--- src/rtl/tl_pkg.sv ---
// Shared state codes and light-head encodings for the intersection controller.
package tl_pkg;

  typedef enum logic [2:0] {
    A_GRN   = 3'd0,
    A_YEL   = 3'd1,
    AR_AB   = 3'd2,
    B_GRN   = 3'd3,
    B_YEL   = 3'd4,
    AR_BA   = 3'd5,
    WALK    = 3'd6,
    PED_CLR = 3'd7
  } tl_state_e;

  localparam logic [2:0] LT_RED = 3'b100;
  localparam logic [2:0] LT_YEL = 3'b010;
  localparam logic [2:0] LT_GRN = 3'b001;

endpackage

--- src/rtl/tl_phase_timer.sv ---
// Phase tick counter: counts enabled ticks, flags the last tick of a phase.
module tl_phase_timer #(
  parameter int unsigned CNT_W = 9
) (
  input  logic             clk,
  input  logic             res,
  input  logic             en,
  input  logic             clr,
  input  logic [CNT_W:0]   length,
  output logic [CNT_W-1:0] count,
  output logic             done
);

  logic [CNT_W:0] last;

  assign last = length - 1'b1;
  assign done = ({1'b0, count} == last);

  always_ff @(posedge clk or negedge res) begin
    if (!res)     count <= '0;
    else if (clr) count <= '0;
    else if (en)  count <= count + 1'b1;
  end

endmodule

--- src/rtl/tl_intersection_ctrl.sv ---
// Two-approach intersection scheduler with pedestrian walk phase.
module tl_intersection_ctrl
  import tl_pkg::*;
#(
  parameter int unsigned CNT_W     = 9,
  parameter int unsigned GREEN_MIN = 64,
  parameter int unsigned GREEN_MAX = 255,
  parameter int unsigned YELLOW_T  = 32,
  parameter int unsigned ALLRED_T  = 8,
  parameter int unsigned WALK_T    = 48
) (
  input  logic       clk,
  input  logic       res,
  input  logic       en,
  input  logic       req_a,
  input  logic       req_b,
  input  logic       ped_req,
  output logic [2:0] a_lights,
  output logic [2:0] b_lights,
  output logic       walk,
  output logic [2:0] phase,
  output logic       ped_pending
);

  localparam logic [CNT_W-1:0] GMIN_LAST = CNT_W'(GREEN_MIN - 1);

  tl_state_e        state, state_next;
  logic             next_b;
  logic [CNT_W:0]   length;
  logic [CNT_W-1:0] count;
  logic             done;
  logic             clr;
  logic             tick_en;

  always_comb begin
    length = (CNT_W+1)'(ALLRED_T);
    unique case (state)
      A_GRN:        length = (CNT_W+1)'(GREEN_MIN);
      B_GRN:        length = (CNT_W+1)'(GREEN_MAX);
      A_YEL, B_YEL: length = (CNT_W+1)'(YELLOW_T);
      WALK:         length = (CNT_W+1)'(WALK_T);
      default:      length = (CNT_W+1)'(ALLRED_T);
    endcase
  end

  // A_GRN rests at its minimum: freezing the count there makes done mean "min reached"
  assign clr     = (state_next != state);
  assign tick_en = en && !(state == A_GRN && done);

  tl_phase_timer #(.CNT_W(CNT_W)) u_timer (
    .clk    (clk),
    .res    (res),
    .en     (tick_en),
    .clr    (clr),
    .length (length),
    .count  (count),
    .done   (done)
  );

  always_comb begin
    state_next = state;
    if (en) begin
      unique case (state)
        A_GRN:   if (done && (req_b || ped_pending)) state_next = A_YEL;
        A_YEL:   if (done) state_next = AR_AB;
        AR_AB,
        AR_BA:   if (done) state_next = ped_pending ? WALK : (next_b ? B_GRN : A_GRN);
        B_GRN:   if (done || (count >= GMIN_LAST && (!req_b || req_a || ped_pending)))
                   state_next = B_YEL;
        B_YEL:   if (done) state_next = AR_BA;
        WALK:    if (done) state_next = PED_CLR;
        PED_CLR: if (done) state_next = next_b ? B_GRN : A_GRN;
        default: state_next = A_GRN;
      endcase
    end
  end

  always_ff @(posedge clk or negedge res) begin
    if (!res) begin
      state       <= A_GRN;
      next_b      <= 1'b0;
      ped_pending <= 1'b0;
    end else begin
      state <= state_next;
      if (state == A_YEL && state_next == AR_AB)      next_b <= 1'b1;
      else if (state == B_YEL && state_next == AR_BA) next_b <= 1'b0;
      if (state != WALK && state_next == WALK) ped_pending <= 1'b0;
      else if (ped_req)                        ped_pending <= 1'b1;
    end
  end

  always_comb begin
    a_lights = LT_RED;
    b_lights = LT_RED;
    walk     = 1'b0;
    phase    = state;
    unique case (state)
      A_GRN:   a_lights = LT_GRN;
      A_YEL:   a_lights = LT_YEL;
      B_GRN:   b_lights = LT_GRN;
      B_YEL:   b_lights = LT_YEL;
      WALK:    walk     = 1'b1;
      default: ;
    endcase
  end

endmodule

--- config.mk ---
export PLATFORM = ihp-sg13g2
export DESIGN_NAME = tl_intersection_ctrl
export DESIGN_NICKNAME = d
export VERILOG_FILES = /design/src/rtl/tl_pkg.sv /design/src/rtl/tl_phase_timer.sv /design/src/rtl/tl_intersection_ctrl.sv
export SDC_FILE = /design/constraint.sdc
export NUM_CORES = 1
export LEC_CHECK = 0
export BUFFER_PORTS_ARGS = -buffer_cell sg13g2_buf_2
export CAP_MARGIN = 20
export CORE_MARGIN = 25
export CORE_UTILIZATION = 40
export CTS_CLUSTER_SIZE = 5
export DETAILED_ROUTE_END_ITERATION = 8
export PLACE_DENSITY = 0.6
export SETUP_SLACK_MARGIN = 0.3
export SYNTH_ARGS = -nofsm -noshare
export SYNTH_HDL_FRONTEND = slang
export SYNTH_HIERARCHICAL = 1
export SYNTH_SLANG_ARGS = --single-unit
--- constraint.sdc ---
create_clock -name clk -period 2.5 [get_ports clk]
set_input_delay 0.5 -clock clk [delete_from_list [all_inputs] [get_ports clk]]
set_output_delay 0.5 -clock clk [all_outputs]
set_load 0.02 [all_outputs]
--- ihp-sg13g2_excerpts/config.mk ---
# From ihp-sg13g2/config.mk (excerpt)
# A value set with ?= is a default, which the design's own settings replace.
export DONT_USE_CELLS += \
sg13g2_lgcp_1 \
sg13g2_sighold \
sg13g2_slgcp_1 \
sg13g2_dfrbp_2
export IO_PLACER_V ?= Metal2
export IO_PLACER_H ?= Metal3
export MIN_ROUTING_LAYER    ?= Metal2
export MAX_ROUTING_LAYER    ?= Metal5
--- ihp-sg13g2_excerpts/tech.lef ---
# From ihp-sg13g2/lef/sg13g2_tech.lef (excerpt)
LAYER Metal1
  TYPE ROUTING ;
  DIRECTION HORIZONTAL ;
  PITCH 0.42 ;
  WIDTH 0.16 ;
END Metal1
LAYER Metal2
  TYPE ROUTING ;
  DIRECTION VERTICAL ;
  PITCH 0.48 ;
  WIDTH 0.20 ;
END Metal2
LAYER Metal3
  TYPE ROUTING ;
  DIRECTION HORIZONTAL ;
  PITCH 0.42 ;
  WIDTH 0.20 ;
END Metal3
LAYER Metal4
  TYPE ROUTING ;
  DIRECTION VERTICAL ;
  PITCH 0.48 ;
  WIDTH 0.20 ;
END Metal4
LAYER Metal5
  TYPE ROUTING ;
  DIRECTION HORIZONTAL ;
  PITCH 0.42 ;
  WIDTH 0.20 ;
END Metal5
# From ihp-sg13g2/lef/sg13g2_stdcell.lef (excerpt)
SITE CoreSite
  CLASS CORE ;
  SIZE 0.48 BY 3.78 ;
END CoreSite
--- ihp-sg13g2_excerpts/setRC.tcl ---
# From ihp-sg13g2/setRC.tcl (excerpt)
# kohm/um and pF/um, for estimates until the routed wires are extracted.
set_layer_rc -layer Metal2 -resistance 2.53519E-03 -capacitance 1.69121E-04
set_layer_rc -layer Metal3 -resistance 1.54329E-03 -capacitance 1.82832E-04
set_layer_rc -layer Metal4 -resistance 6.31424E-04 -capacitance 1.66454E-04
set_layer_rc -layer Metal5 -resistance 6.84051E-04 -capacitance 8.57431E-05
set_wire_rc -signal -resistance 2.07259E-03 -capacitance 1.73072E-04
set_wire_rc -clock -resistance 2.48603E-03 -capacitance 1.44812E-04
--- ihp-sg13g2_excerpts/cells.lib ---
/* An excerpt, not the whole library; the values are those that the flow read. It holds, for a
   selection of cell families, the type with the most instances after synthesis (run 1). Some cells
   of the worst setup path after synthesis (run 1) are included. Delay tables are given for some
   arcs of that path. Further tables are examples, with their first few index points only.
   Everything else is left out. */
/* ihp-sg13g2/lib/sg13g2_stdcell_typ_1p20V_25C.lib */
library (sg13g2_stdcell_typ_1p20V_25C) {
  delay_model : table_lookup;
  capacitive_load_unit (1,pf);
  leakage_power_unit : "1pW";
  time_unit : "1ns";
  voltage_unit : "1V";
  nom_temperature : 25;
  nom_voltage : 1.2;
  operating_conditions (sg13g2_stdcell_typ_1p20V_25C) {
    process : 1;
    temperature : 25;
    voltage : 1.2;
  }
  power_lut_template (POWER_7x7ds1) {
    variable_1 : input_transition_time;
    variable_2 : total_output_net_capacitance;
  }
  lu_table_template (TIMING_DELAY_7x7ds1) {
    variable_1 : input_net_transition;
    variable_2 : total_output_net_capacitance;
  }
  cell (sg13g2_a21oi_1) {
    area : 9.072;
    pin (Y) {
      direction : "output";
      function : "!((A1*A2)+B1)";
      max_capacitance : 0.3;
      timing () {
        related_pin : "A2";
        timing_sense : negative_unate;
        timing_type : combinational;
        cell_rise (TIMING_DELAY_7x7ds1) {
          index_1 ("0.0186, 0.0966, 0.174, 0.3294, 0.6408, 1.263, 2.5074");
          index_2 ("0.001, 0.0234, 0.039, 0.0648, 0.108, 0.18, 0.3");
          values ( \
            "0.0549455, 0.186451, 0.276798, 0.42621, 0.675843, 1.09195, 1.7847", \
            "0.0831245, 0.219637, 0.310125, 0.459486, 0.709508, 1.12567, 1.81979", \
            "0.100136, 0.247476, 0.338835, 0.488364, 0.738427, 1.15533, 1.84734", \
            "0.12236, 0.296557, 0.393826, 0.546295, 0.796906, 1.21322, 1.90683", \
            "0.149599, 0.375366, 0.487611, 0.654506, 0.914106, 1.33362, 2.02739", \
            "0.180584, 0.486707, 0.627909, 0.826543, 1.11728, 1.56075, 2.26428", \
            "0.221985, 0.635455, 0.826465, 1.08257, 1.43728, 1.94731, 2.70578" \
          );
        }
      }
    }
    pin (A1) {
      direction : "input";
      capacitance : 0.00301392;
      rise_capacitance : 0.00298592;
      fall_capacitance : 0.00304192;
    }
    pin (A2) {
      direction : "input";
      capacitance : 0.00304949;
      rise_capacitance : 0.00309582;
      fall_capacitance : 0.00300316;
    }
    pin (B1) {
      direction : "input";
      capacitance : 0.00287829;
      rise_capacitance : 0.0029488;
      fall_capacitance : 0.00280779;
    }
  }
  cell (sg13g2_dfrbpq_1) {
    area : 48.9888;
    pin (Q) {
      direction : "output";
      function : "IQ";
      max_capacitance : 0.3;
      timing () {
        related_pin : "CLK";
        timing_sense : non_unate;
        timing_type : rising_edge;
        cell_rise (TIMING_DELAY_7x7ds1) {
          index_1 ("0.0186, 0.0966, 0.174, 0.3294, 0.6408, 1.263, 2.5074");
          index_2 ("0.001, 0.0234, 0.039, 0.0648, 0.108, 0.18, 0.3");
          values ( \
            "0.156312, 0.221556, 0.264872, 0.336742, 0.456284, 0.655461, 0.98727", \
            "0.193883, 0.259702, 0.303134, 0.374646, 0.494267, 0.693571, 1.02603", \
            "0.219552, 0.28525, 0.328671, 0.400172, 0.519756, 0.718981, 1.05283", \
            "0.258003, 0.323679, 0.367198, 0.438686, 0.558207, 0.75734, 1.0894", \
            "0.313349, 0.378983, 0.422406, 0.494019, 0.613563, 0.812697, 1.14462", \
            "0.389671, 0.455303, 0.498808, 0.570266, 0.689911, 0.889149, 1.22102", \
            "0.492522, 0.55849, 0.601935, 0.673454, 0.793027, 0.992345, 1.32417" \
          );
        }
      }
    }
    pin (CLK) {
      direction : "input";
      capacitance : 0.00276968;
      rise_capacitance : 0.00296935;
      fall_capacitance : 0.00253673;
    }
    pin (D) {
      direction : "input";
      capacitance : 0.00141962;
      rise_capacitance : 0.00140953;
      fall_capacitance : 0.00142972;
    }
    pin (RESET_B) {
      direction : "input";
      capacitance : 0.00508666;
      rise_capacitance : 0.00509659;
      fall_capacitance : 0.00507838;
    }
    ff (IQ,IQN) {
      clear : "RESET_B'";
      clocked_on : "CLK";
      next_state : "D";
    }
  }
  cell (sg13g2_inv_1) {
    area : 5.4432;
    cell_leakage_power : 63.0032;
    pin (Y) {
      direction : "output";
      function : "!(A)";
      max_capacitance : 0.3;
    }
    pin (A) {
      direction : "input";
      capacitance : 0.00286745;
      rise_capacitance : 0.0029192;
      fall_capacitance : 0.00281571;
    }
  }
  cell (sg13g2_nand2_1) {
    area : 7.2576;
    cell_leakage_power : 81.2456;
    pin (Y) {
      direction : "output";
      function : "!(A*B)";
      max_capacitance : 0.3;
    }
    pin (A) {
      direction : "input";
      capacitance : 0.00288593;
      rise_capacitance : 0.00292764;
      fall_capacitance : 0.00284422;
    }
    pin (B) {
      direction : "input";
      capacitance : 0.00297812;
      rise_capacitance : 0.00309603;
      fall_capacitance : 0.0028602;
    }
  }
  cell (sg13g2_nor2_1) {
    area : 7.2576;
    cell_leakage_power : 82.9235;
    pin (Y) {
      direction : "output";
      function : "!(A+B)";
      max_capacitance : 0.3;
      internal_power () {
        related_pin : "B";
        rise_power (POWER_7x7ds1) {
          index_1 ("0.0186, 0.0966, 0.174");
          index_2 ("0.001, 0.0234");
          values ( \
            "0.00214703, 0.00254861", \
            "0.00206685, 0.00230515", \
            "0.00221496, 0.00228389" \
          );
        }
      }
    }
    pin (A) {
      direction : "input";
      capacitance : 0.00304068;
      rise_capacitance : 0.00301218;
      fall_capacitance : 0.00306918;
    }
    pin (B) {
      direction : "input";
      capacitance : 0.00291906;
      rise_capacitance : 0.00299277;
      fall_capacitance : 0.00284534;
    }
  }
}
* Use of the excerpt's cells after synthesis (run 1)
** Cells by type
- nor2_1 :: number 28, total area 203.2 um^2
- nand2_1 :: number 17, total area 123.4 um^2
- inv_1 :: number 15, total area 81.6 um^2
- dfrbpq_1 :: number 14, total area 685.8 um^2
- a21oi_1 :: number 12, total area 108.9 um^2
- types not in the excerpt (26) :: number 101, total area 1146.5 um^2
- all cells :: number 187, total area 2349.5 um^2

* Slew, load and delay along the worst setup path after synthesis (run 1)
OpenSTA, ideal clock, no wires.
** Start of the path
- Path type :: reg2reg
- Launch clock arrival :: 0.0000 ns
** Arcs
- dfrbpq_1 :: timing arc CLK -> Q, edge in and out rise -> rise, input transition 0.0000 ns, load capacitance 0.0391 pF, cell delay 0.2559 ns, output arrival 0.2559 ns
- buf_2 :: timing arc A -> X, edge in and out rise -> rise, input transition 0.1659 ns, load capacitance 0.0320 pF, cell delay 0.1642 ns, output arrival 0.4202 ns
- nand2_1 :: timing arc A -> Y, edge in and out rise -> fall, input transition 0.0785 ns, load capacitance 0.0058 pF, cell delay 0.0711 ns, output arrival 0.4913 ns
- nor2_1 :: timing arc B -> Y, edge in and out fall -> rise, input transition 0.0555 ns, load capacitance 0.0646 pF, cell delay 0.4222 ns, output arrival 0.9135 ns
- xor2_1 :: timing arc B -> X, edge in and out rise -> fall, input transition 0.5384 ns, load capacitance 0.0083 pF, cell delay 0.1990 ns, output arrival 1.1125 ns
- nor4_1 :: timing arc C -> Y, edge in and out fall -> rise, input transition 0.1502 ns, load capacitance 0.0029 pF, cell delay 0.1570 ns, output arrival 1.2695 ns
- a221oi_1 :: timing arc C1 -> Y, edge in and out rise -> fall, input transition 0.1244 ns, load capacitance 0.0026 pF, cell delay 0.0608 ns, output arrival 1.3303 ns
- or4_1 :: timing arc A -> X, edge in and out fall -> fall, input transition 0.0718 ns, load capacitance 0.0057 pF, cell delay 0.2226 ns, output arrival 1.5528 ns
- nor4_2 :: timing arc B -> Y, edge in and out fall -> rise, input transition 0.0508 ns, load capacitance 0.0241 pF, cell delay 0.2558 ns, output arrival 1.8086 ns
- nand2b_1 :: timing arc B -> Y, edge in and out rise -> fall, input transition 0.2612 ns, load capacitance 0.0117 pF, cell delay 0.1534 ns, output arrival 1.9620 ns
- nor4_1 :: timing arc C -> Y, edge in and out fall -> rise, input transition 0.1078 ns, load capacitance 0.0056 pF, cell delay 0.1800 ns, output arrival 2.1420 ns
- a21o_1 :: timing arc B1 -> X, edge in and out rise -> rise, input transition 0.1620 ns, load capacitance 0.0057 pF, cell delay 0.1195 ns, output arrival 2.2615 ns
- nor4_2 :: timing arc B -> Y, edge in and out rise -> fall, input transition 0.0414 ns, load capacitance 0.0057 pF, cell delay 0.0439 ns, output arrival 2.3054 ns
- a21oi_1 :: timing arc A2 -> Y, edge in and out fall -> rise, input transition 0.0478 ns, load capacitance 0.0035 pF, cell delay 0.0806 ns, output arrival 2.3860 ns
- o21ai_1 :: timing arc A2 -> Y, edge in and out rise -> fall, input transition 0.0656 ns, load capacitance 0.0022 pF, cell delay 0.0589 ns, output arrival 2.4449 ns
- buf_1 :: timing arc A -> X, edge in and out fall -> fall, input transition 0.0429 ns, load capacitance 0.0276 pF, cell delay 0.1280 ns, output arrival 2.5729 ns
- nor2_1 :: timing arc A -> Y, edge in and out fall -> rise, input transition 0.0926 ns, load capacitance 0.0014 pF, cell delay 0.0669 ns, output arrival 2.6398 ns
** At the end point
- Arrival time :: 2.6398 ns
- Required time :: 2.3781 ns
- Setup slack :: -0.2616 ns

==> results_dict.tcl, run 1 <==
set metrics [dict create \
    status "finished clean" \
    clock_tree.buffer_depth 2 \
    yosys.area.top_type_share_pct 29.2 \
    area_growth_pct 29.0 \
    combPwrFrac_pct 61.1 \
    numCtsBuffers 3 \
    finClkSkew_ns 0.00469 \
    drv_cap 0 \
    drc 0 \
    p_int_uw 792 \
    place_area_sq_mm 0.00260 \
    worst_slew_margin_rel_pct 90.6 \
    totalWireLength_mm 5.48 \
    crit_chain "nor2_2 -> buf_2 -> nor3_2 -> buf_2 -> xnor2_1 -> a21oi_1 -> or4_1 -> nor4_2 -> inv_1 -> nand3_1 -> a21oi_2 -> nor4_2 -> a21oi_2 -> o21ai_1 -> buf_4 -> nor2_2" \
    clkPwrFrac_pct 7.0 \
    drtAntennaViolNets 0 \
    holdCritPathClass "reg -> reg" \
    yosysWarnings 4 \
    syn_area_sq_mm 0.00235 \
    arrival_ns 2.31 \
    first_pass_iters 4 \
    die_area_sq_mm 0.0160 \
    yosys-top-cells-area "dfrbpq_1, nor2_1, nand2_1" \
    cp_top_family "simple AND/OR/NAND/NOR gates" \
    yosysSeqAreaShare_pct 29.2 \
    cts-root-buf "buf_4" \
    finish.utilization_pct 55.7 \
    vias_per_cell 5.93 \
    fp.dieW_um 127 \
    period_share_pct 90.1 \
    antenna_found_initial 0 \
    syn_area_per_cell_sq_um 12.6 \
    worstSetupEndpointType "flip-flop" \
    synth_seq_cells 14 \
    hold_start "next_b$_DFFE_PN0P_" \
    ctsHoldBuffers 0 \
    first_iter_violations 72 \
    design_area_sq_mm 0.00303 \
    peakVddDrop_uv 5410 \
    preCtsSetupSlack_ns 0.0342 \
    cts_tree "built" \
    fin_crit_ns 2.25 \
    pin_count 17 \
    port_buffers 16 \
    dieHeight_um 127 \
    fmax_mhz 444 \
    clk_pin_slew_ns 0.05 \
    cp_slowest_cell "dfrbpq_2" \
    r2r-start "phase[2]$_DFF_PN0_" \
    rsz0062_at_grt "yes" \
    grt_first_pass_wirelength_mm 8.63 \
    cp.required_ns 2.56 \
    drv_fanout 0 \
    cp_num_buf_inv 4 \
    num_rows 19 \
    path_max_fanout 8 \
    p_switching_uw 554 \
    globalRouteOverflowTotal 0 \
    p_per_area_mw_per_mm2 444 \
    cts.htree.levels 1 \
    drive_above_1_share_pct 26.2 \
    whs_ns 0.391 \
    gp_congestion 0.492 \
    clock-sinks 14 \
    clk_latency_ns 0.17 \
    slew_viol_final 0 \
    synth_top_area_cell "dfrbpq_1" \
    hpwl_mm 4.09 \
    grt_pass1_vias 1419 \
    grtUsageTotal_pct 4.61 \
    pwr-share-seq_pct 31.9 \
    final.setup.tns_ns 0 \
    syn_inst 187 \
    critPathKind "reg -> reg" \
    cp-startpoint "phase[2]$_DFF_PN0_" \
    report.final.hold_viol_count 0 \
    start_util_pct 43.1 \
    worstMarginPinSlew_ns 0.235 \
    ys_types 31 \
    fin_ws_ns 0.247 \
    nWellTaps 0 \
    num_vias 1494 \
    switching_share_pct 41.1 \
    nets 259 \
    startpoint_type "flip-flop" \
    r2r_slack_ns 0.25 \
    grt_max_degree 9 \
    num-fill-cells 324 \
    max_stage_delay_ns 0.24 \
    core-area_sq_mm 0.00545 \
    setup_viol 0 \
    routedWlPerCell_um 21.7 \
    antenna-diode-count 0 \
    p_leak_uw 0.163 \
]
## per-layer routing
metal	share of wire, %	track usage (%)	wire (um)
Metal3	43	6.98	2350
Metal5	0	0	0
Metal2	53	12.1	2910
Metal4	4.0	0	218
## placed cells by master, fill, tap and decap left out
master / count
nor2_1: 15
a21o_1: 3
a21oi_1: 8
and3_2: 1
nand3_1: 10
nand4_1: 7
or3_1: 1
xor2_1: 7
dfrbpq_1: 11
buf_4: 5
nand2_2: 1
and3_1: 1
o21ai_1: 7
tielo: 5
buf_2: 26
a21oi_2: 5
xnor2_1: 8
and2_1: 3
or4_1: 1
buf_8: 2
or2_1: 2
dfrbpq_2: 3
nand2_1: 16
and4_1: 1
nand3b_1: 3
nor3_1: 6
a221oi_1: 4
nor4_2: 5
and2_2: 1
nor2b_2: 2
nor2b_1: 7
nor3_2: 2
inv_1: 15
nand2b_1: 7
a22oi_1: 4
buf_1: 34
nor2_2: 13
## flip-flops by register name, summed over array words and instances, names as in the netlist
| name | cells |
|---|---|
| next_b | 1 |
| ped_pending | 1 |
| phase | 3 |
| u_timer/count | 9 |
## synthesized netlist by cell type, drive strengths merged
cell type and instances:
xor2 7, xnor2 8, nand3 10, or4 1, a21o 3, nor4 5
nor2b 9, buf 6, inv 15, nand2 17, nor2 28, o21ai 7
or3 1, a21oi 13, and2 4, nand3b 3, and3 2, and4 1
a221oi 4, a22oi 4, nor3 8, nand4 7, tielo 1, or2 2
nand2b 7, dfrbpq 14
## stage by stage
step                      instances  total power, uW
after floorplan                 191              920
after global placement          218             1050
after detailed placement        218             1060
after CTS                       246             1290
after global routing            252             1440
final                           252             1350
## worst reg2reg max path: cells and delay by family (launching register included)
family / cells / stage delay (ns)
flops: 1 / 0.24
compound gates: 4 / 0.37
xor+xnor: 1 / 0.09
buf+inv: 4 / 0.55
simple gates: 7 / 0.91
## cells by family after synthesis
group	share of synthesized area [%]
flops	29.2
buf+inv	6.26
xor+xnor	9.27
other cells	0.309
compound gates	13.9
simple gates	41.1
## worst paths after layout
path	to	cells after the start
worst max-delay path	u_timer/count[3]$_DFFE_PN0P_	16
worst min-delay path	next_b$_DFFE_PN0P_	2
worst max register to register	u_timer/count[3]$_DFFE_PN0P_	16
worst min register to register	next_b$_DFFE_PN0P_	2
max in group asynchronous	u_timer/count[4]$_DFFE_PN0P_	2
min in group asynchronous	u_timer/count[0]$_DFFE_PN0P_	1
## repair_timing
item,4_1_cts,5_1_grt
endpoints found under the setup margin,11,14
resized for setup,24,14
setup buffers,24,6
pin swaps,15,9
## cell type report
cell class | instances | area (sq um) | share of cell area [%]
clock buffer | 4 | 50.8 | 1.68
inverter | 15 | 81.6 | 2.69
multi-input combinational | 151 | 1620 | 53.4
sequential | 14 | 691 | 22.8
tie | 5 | 36.3 | 1.20
timing repair buffer | 63 | 552 | 18.2
## power groups by stage
stage	logic [uW]	registers, uW	clock network [uW]
floorplan	490	430	0
global placement	619	433	0
detailed placement	626	434	0
CTS	762	429	95.8
global route	898	438	103
finish	823	430	93.8
No activity file was read; power rests on OpenSTA's default activity.
==> run 2: changes to the inputs <==
--- a/config.mk
+++ b/config.mk
@@ -11,6 +11,7 @@
 export CORE_UTILIZATION = 40
 export CTS_CLUSTER_SIZE = 5
 export DETAILED_ROUTE_END_ITERATION = 8
+export GPL_TIMING_DRIVEN = 0
 export PLACE_DENSITY = 0.6
 export SETUP_SLACK_MARGIN = 0.3
 export SYNTH_ARGS = -nofsm -noshare
==> constraint.sdc (replaced) <==
create_clock -name clk -period 2.5 [get_ports clk]
set_input_delay 0.5 -clock clk [delete_from_list [all_inputs] [get_ports clk]]
set_output_delay 0.5 -clock clk [all_outputs]
set_load 0.05 [all_outputs]
==> results_dict.tcl, run 2 (synthesis gave the netlist of run 1 again) <==
set metrics [dict create \
    antenna_found_initial 0 \
    fin_crit_ns 2.57 \
    fp.dieW_um 127 \
    die_area_sq_mm 0.0160 \
    grtUsageTotal_pct 5.15 \
    finClkSkew_ns 0.00233 \
    worst_slew_margin_rel_pct 87.9 \
    vias_per_cell 5.97 \
    holdCritPathClass "reg -> reg" \
    peakVddDrop_uv 6490 \
    drive_above_1_share_pct 24.2 \
    rr_endpoint "u_timer/count[6]$_DFFE_PN0P_" \
    stdcell_count 264 \
    mostFrequentLayoutCell "buf_1" \
    max_stage_delay_ns 0.23 \
    r2r.worst_path.cells 21 \
    cts.htree.levels 1 \
    nWellTaps 0 \
    crit_end "u_timer/count[6]$_DFFE_PN0P_" \
    drv_cap 0 \
    drtAntennaViolNets 0 \
    clock-sinks 14 \
    cp_slowest_cell "or4_1" \
    nets 271 \
    grt_first_pass_wirelength_mm 9.60 \
    cts-root-buf "buf_4" \
    p_leak_uw 0.154 \
    critPathKind "reg -> reg" \
    r2r_slack_ns -0.07 \
    grt_max_degree 9 \
    port_buffers 16 \
    layout_common_cells "buf_1, buf_2, nor2_1" \
    globalRouteOverflowTotal 0 \
    hold_start "next_b$_DFFE_PN0P_" \
    cts_tree "built" \
    area_growth_pct 39.6 \
    violations "negative setup slack" \
    num-fill-cells 311 \
    worstSetupEndpointType "flip-flop" \
    r2r-start "phase[1]$_DFF_PN0_" \
    p_per_area_mw_per_mm2 467 \
    num_rows 19 \
    clk_pin_slew_ns 0.05 \
    regMostFlops "u_timer/count" \
    drv_fanout 0 \
    routedWlPerCell_um 22.2 \
    crit_chain "buf_8 -> buf_16 -> nand2_2 -> nor2_2 -> buf_8 -> buf_16 -> buf_16 -> xor2_1 -> and2_1 -> a221oi_1 -> or4_1 -> nor4_2 -> inv_1 -> nand3_1 -> a21oi_2 -> nor4_2 -> a21oi_2 -> o21ai_1 -> buf_2 -> buf_8 -> nor2_1" \
    startpoint_type "flip-flop" \
    num_vias 1576 \
    totalWireLength_mm 5.86 \
    fmax_mhz 390 \
    antenna-diode-count 0 \
    status "finished, violations left" \
    whs_ns 0.367 \
    grt_pass1_vias 1554 \
    rsz0062_at_grt "yes" \
    path_max_fanout 8 \
    hpwl_mm 3.97 \
    cp.required_ns 2.57 \
    worstMarginPinSlew_ns 0.304 \
    drc 0 \
    dp.cells 217 \
    slew_viol_final 0 \
    start_util_pct 43.1 \
    clock_tree.buffer_depth 2 \
    first_pass_iters 4 \
    period_share_pct 103 \
    setup_viol 12 \
    cp-startpoint "phase[1]$_DFF_PN0_" \
    first_iter_violations 116 \
    arrival_ns 2.63 \
    dieHeight_um 127 \
    gp_congestion 0.497 \
    pin_count 17 \
    numCtsBuffers 3 \
    clk_latency_ns 0.17 \
    report.final.hold_viol_count 0 \
    fin_ws_ns -0.0662 \
    ctsHoldBuffers 0 \
    core-area_sq_mm 0.00545 \
    largest_register_ffs 9 \
]
## run 2: how the worst min path moves through the flow
stage                     cells after the start                  to
after floorplan                               2  next_b$_DFFE_PN0P_
after global placement                        2  next_b$_DFFE_PN0P_
after detailed placement                      2  next_b$_DFFE_PN0P_
after CTS                                     2  next_b$_DFFE_PN0P_
after global routing                          2  next_b$_DFFE_PN0P_
final                                         2  next_b$_DFFE_PN0P_
## run 2: metrics by stage
stage | setup WS [ns] | total power, uW | TNS [ns] | util (%) | area (sq um)
floorplan | 0.111 | 974 | 0 | - | 2430
global placement | -0.314 | 1120 | -3.04 | 47.3 | 2580
detailed placement | -0.863 | 1170 | -9.65 | 48.7 | 2650
CTS | 0.0397 | 1490 | 0 | 58.9 | 3210
global route | -0.276 | 1630 | -3.11 | 60.2 | 3280
finish | -0.0662 | 1530 | -0.683 | 60.2 | 3280
## run 2: repair_timing
action                     CTS  global route
pin swaps                   13            14
setup endpoints to repair   14            14
setup buffers               37             6
cloned                       0             0
gates resized for setup     34             6
## run 2: area by class of cell
cell class	instances	area, sq um	share of cell area [%]
plain buffers	6	96.2	2.93
clock buffers	4	50.8	1.55
flip-flops and latches	14	691	21.1
tie cells	5	36.3	1.11
multi-input cells	151	1590	48.6
repair buffers	69	728	22.2
inverters	15	83.5	2.54
## run 2: critical path: cells and delay by family, from the launching register on
family / cells / cell delay, ns
buffers and inverters: 8 / 0.72
AOI/OAI and AO/OA: 4 / 0.33
DFF: 1 / 0.21
xor gates and xnor gates: 1 / 0.14
and+or+nand+nor: 8 / 1.03
## run 2: per-layer routing
| metal | routed length, um | up-vias | GRT usage [%] |
|---|---|---|---|
| Metal4 | 317 | 2 | 0.350 |
| Metal2 | 3160 | 714 | 13.8 |
| Metal3 | 2380 | 58 | 7.30 |
| Metal1 | - | 802 | - |
| Metal5 | 1 | - | 0 |
## run 2: power breakdown
group / internal [uW] / switching, uW
Combinational: 470 / 544
Clock: 48.8 / 47.2
Sequential: 376 / 46.9
Total: 895 / 638
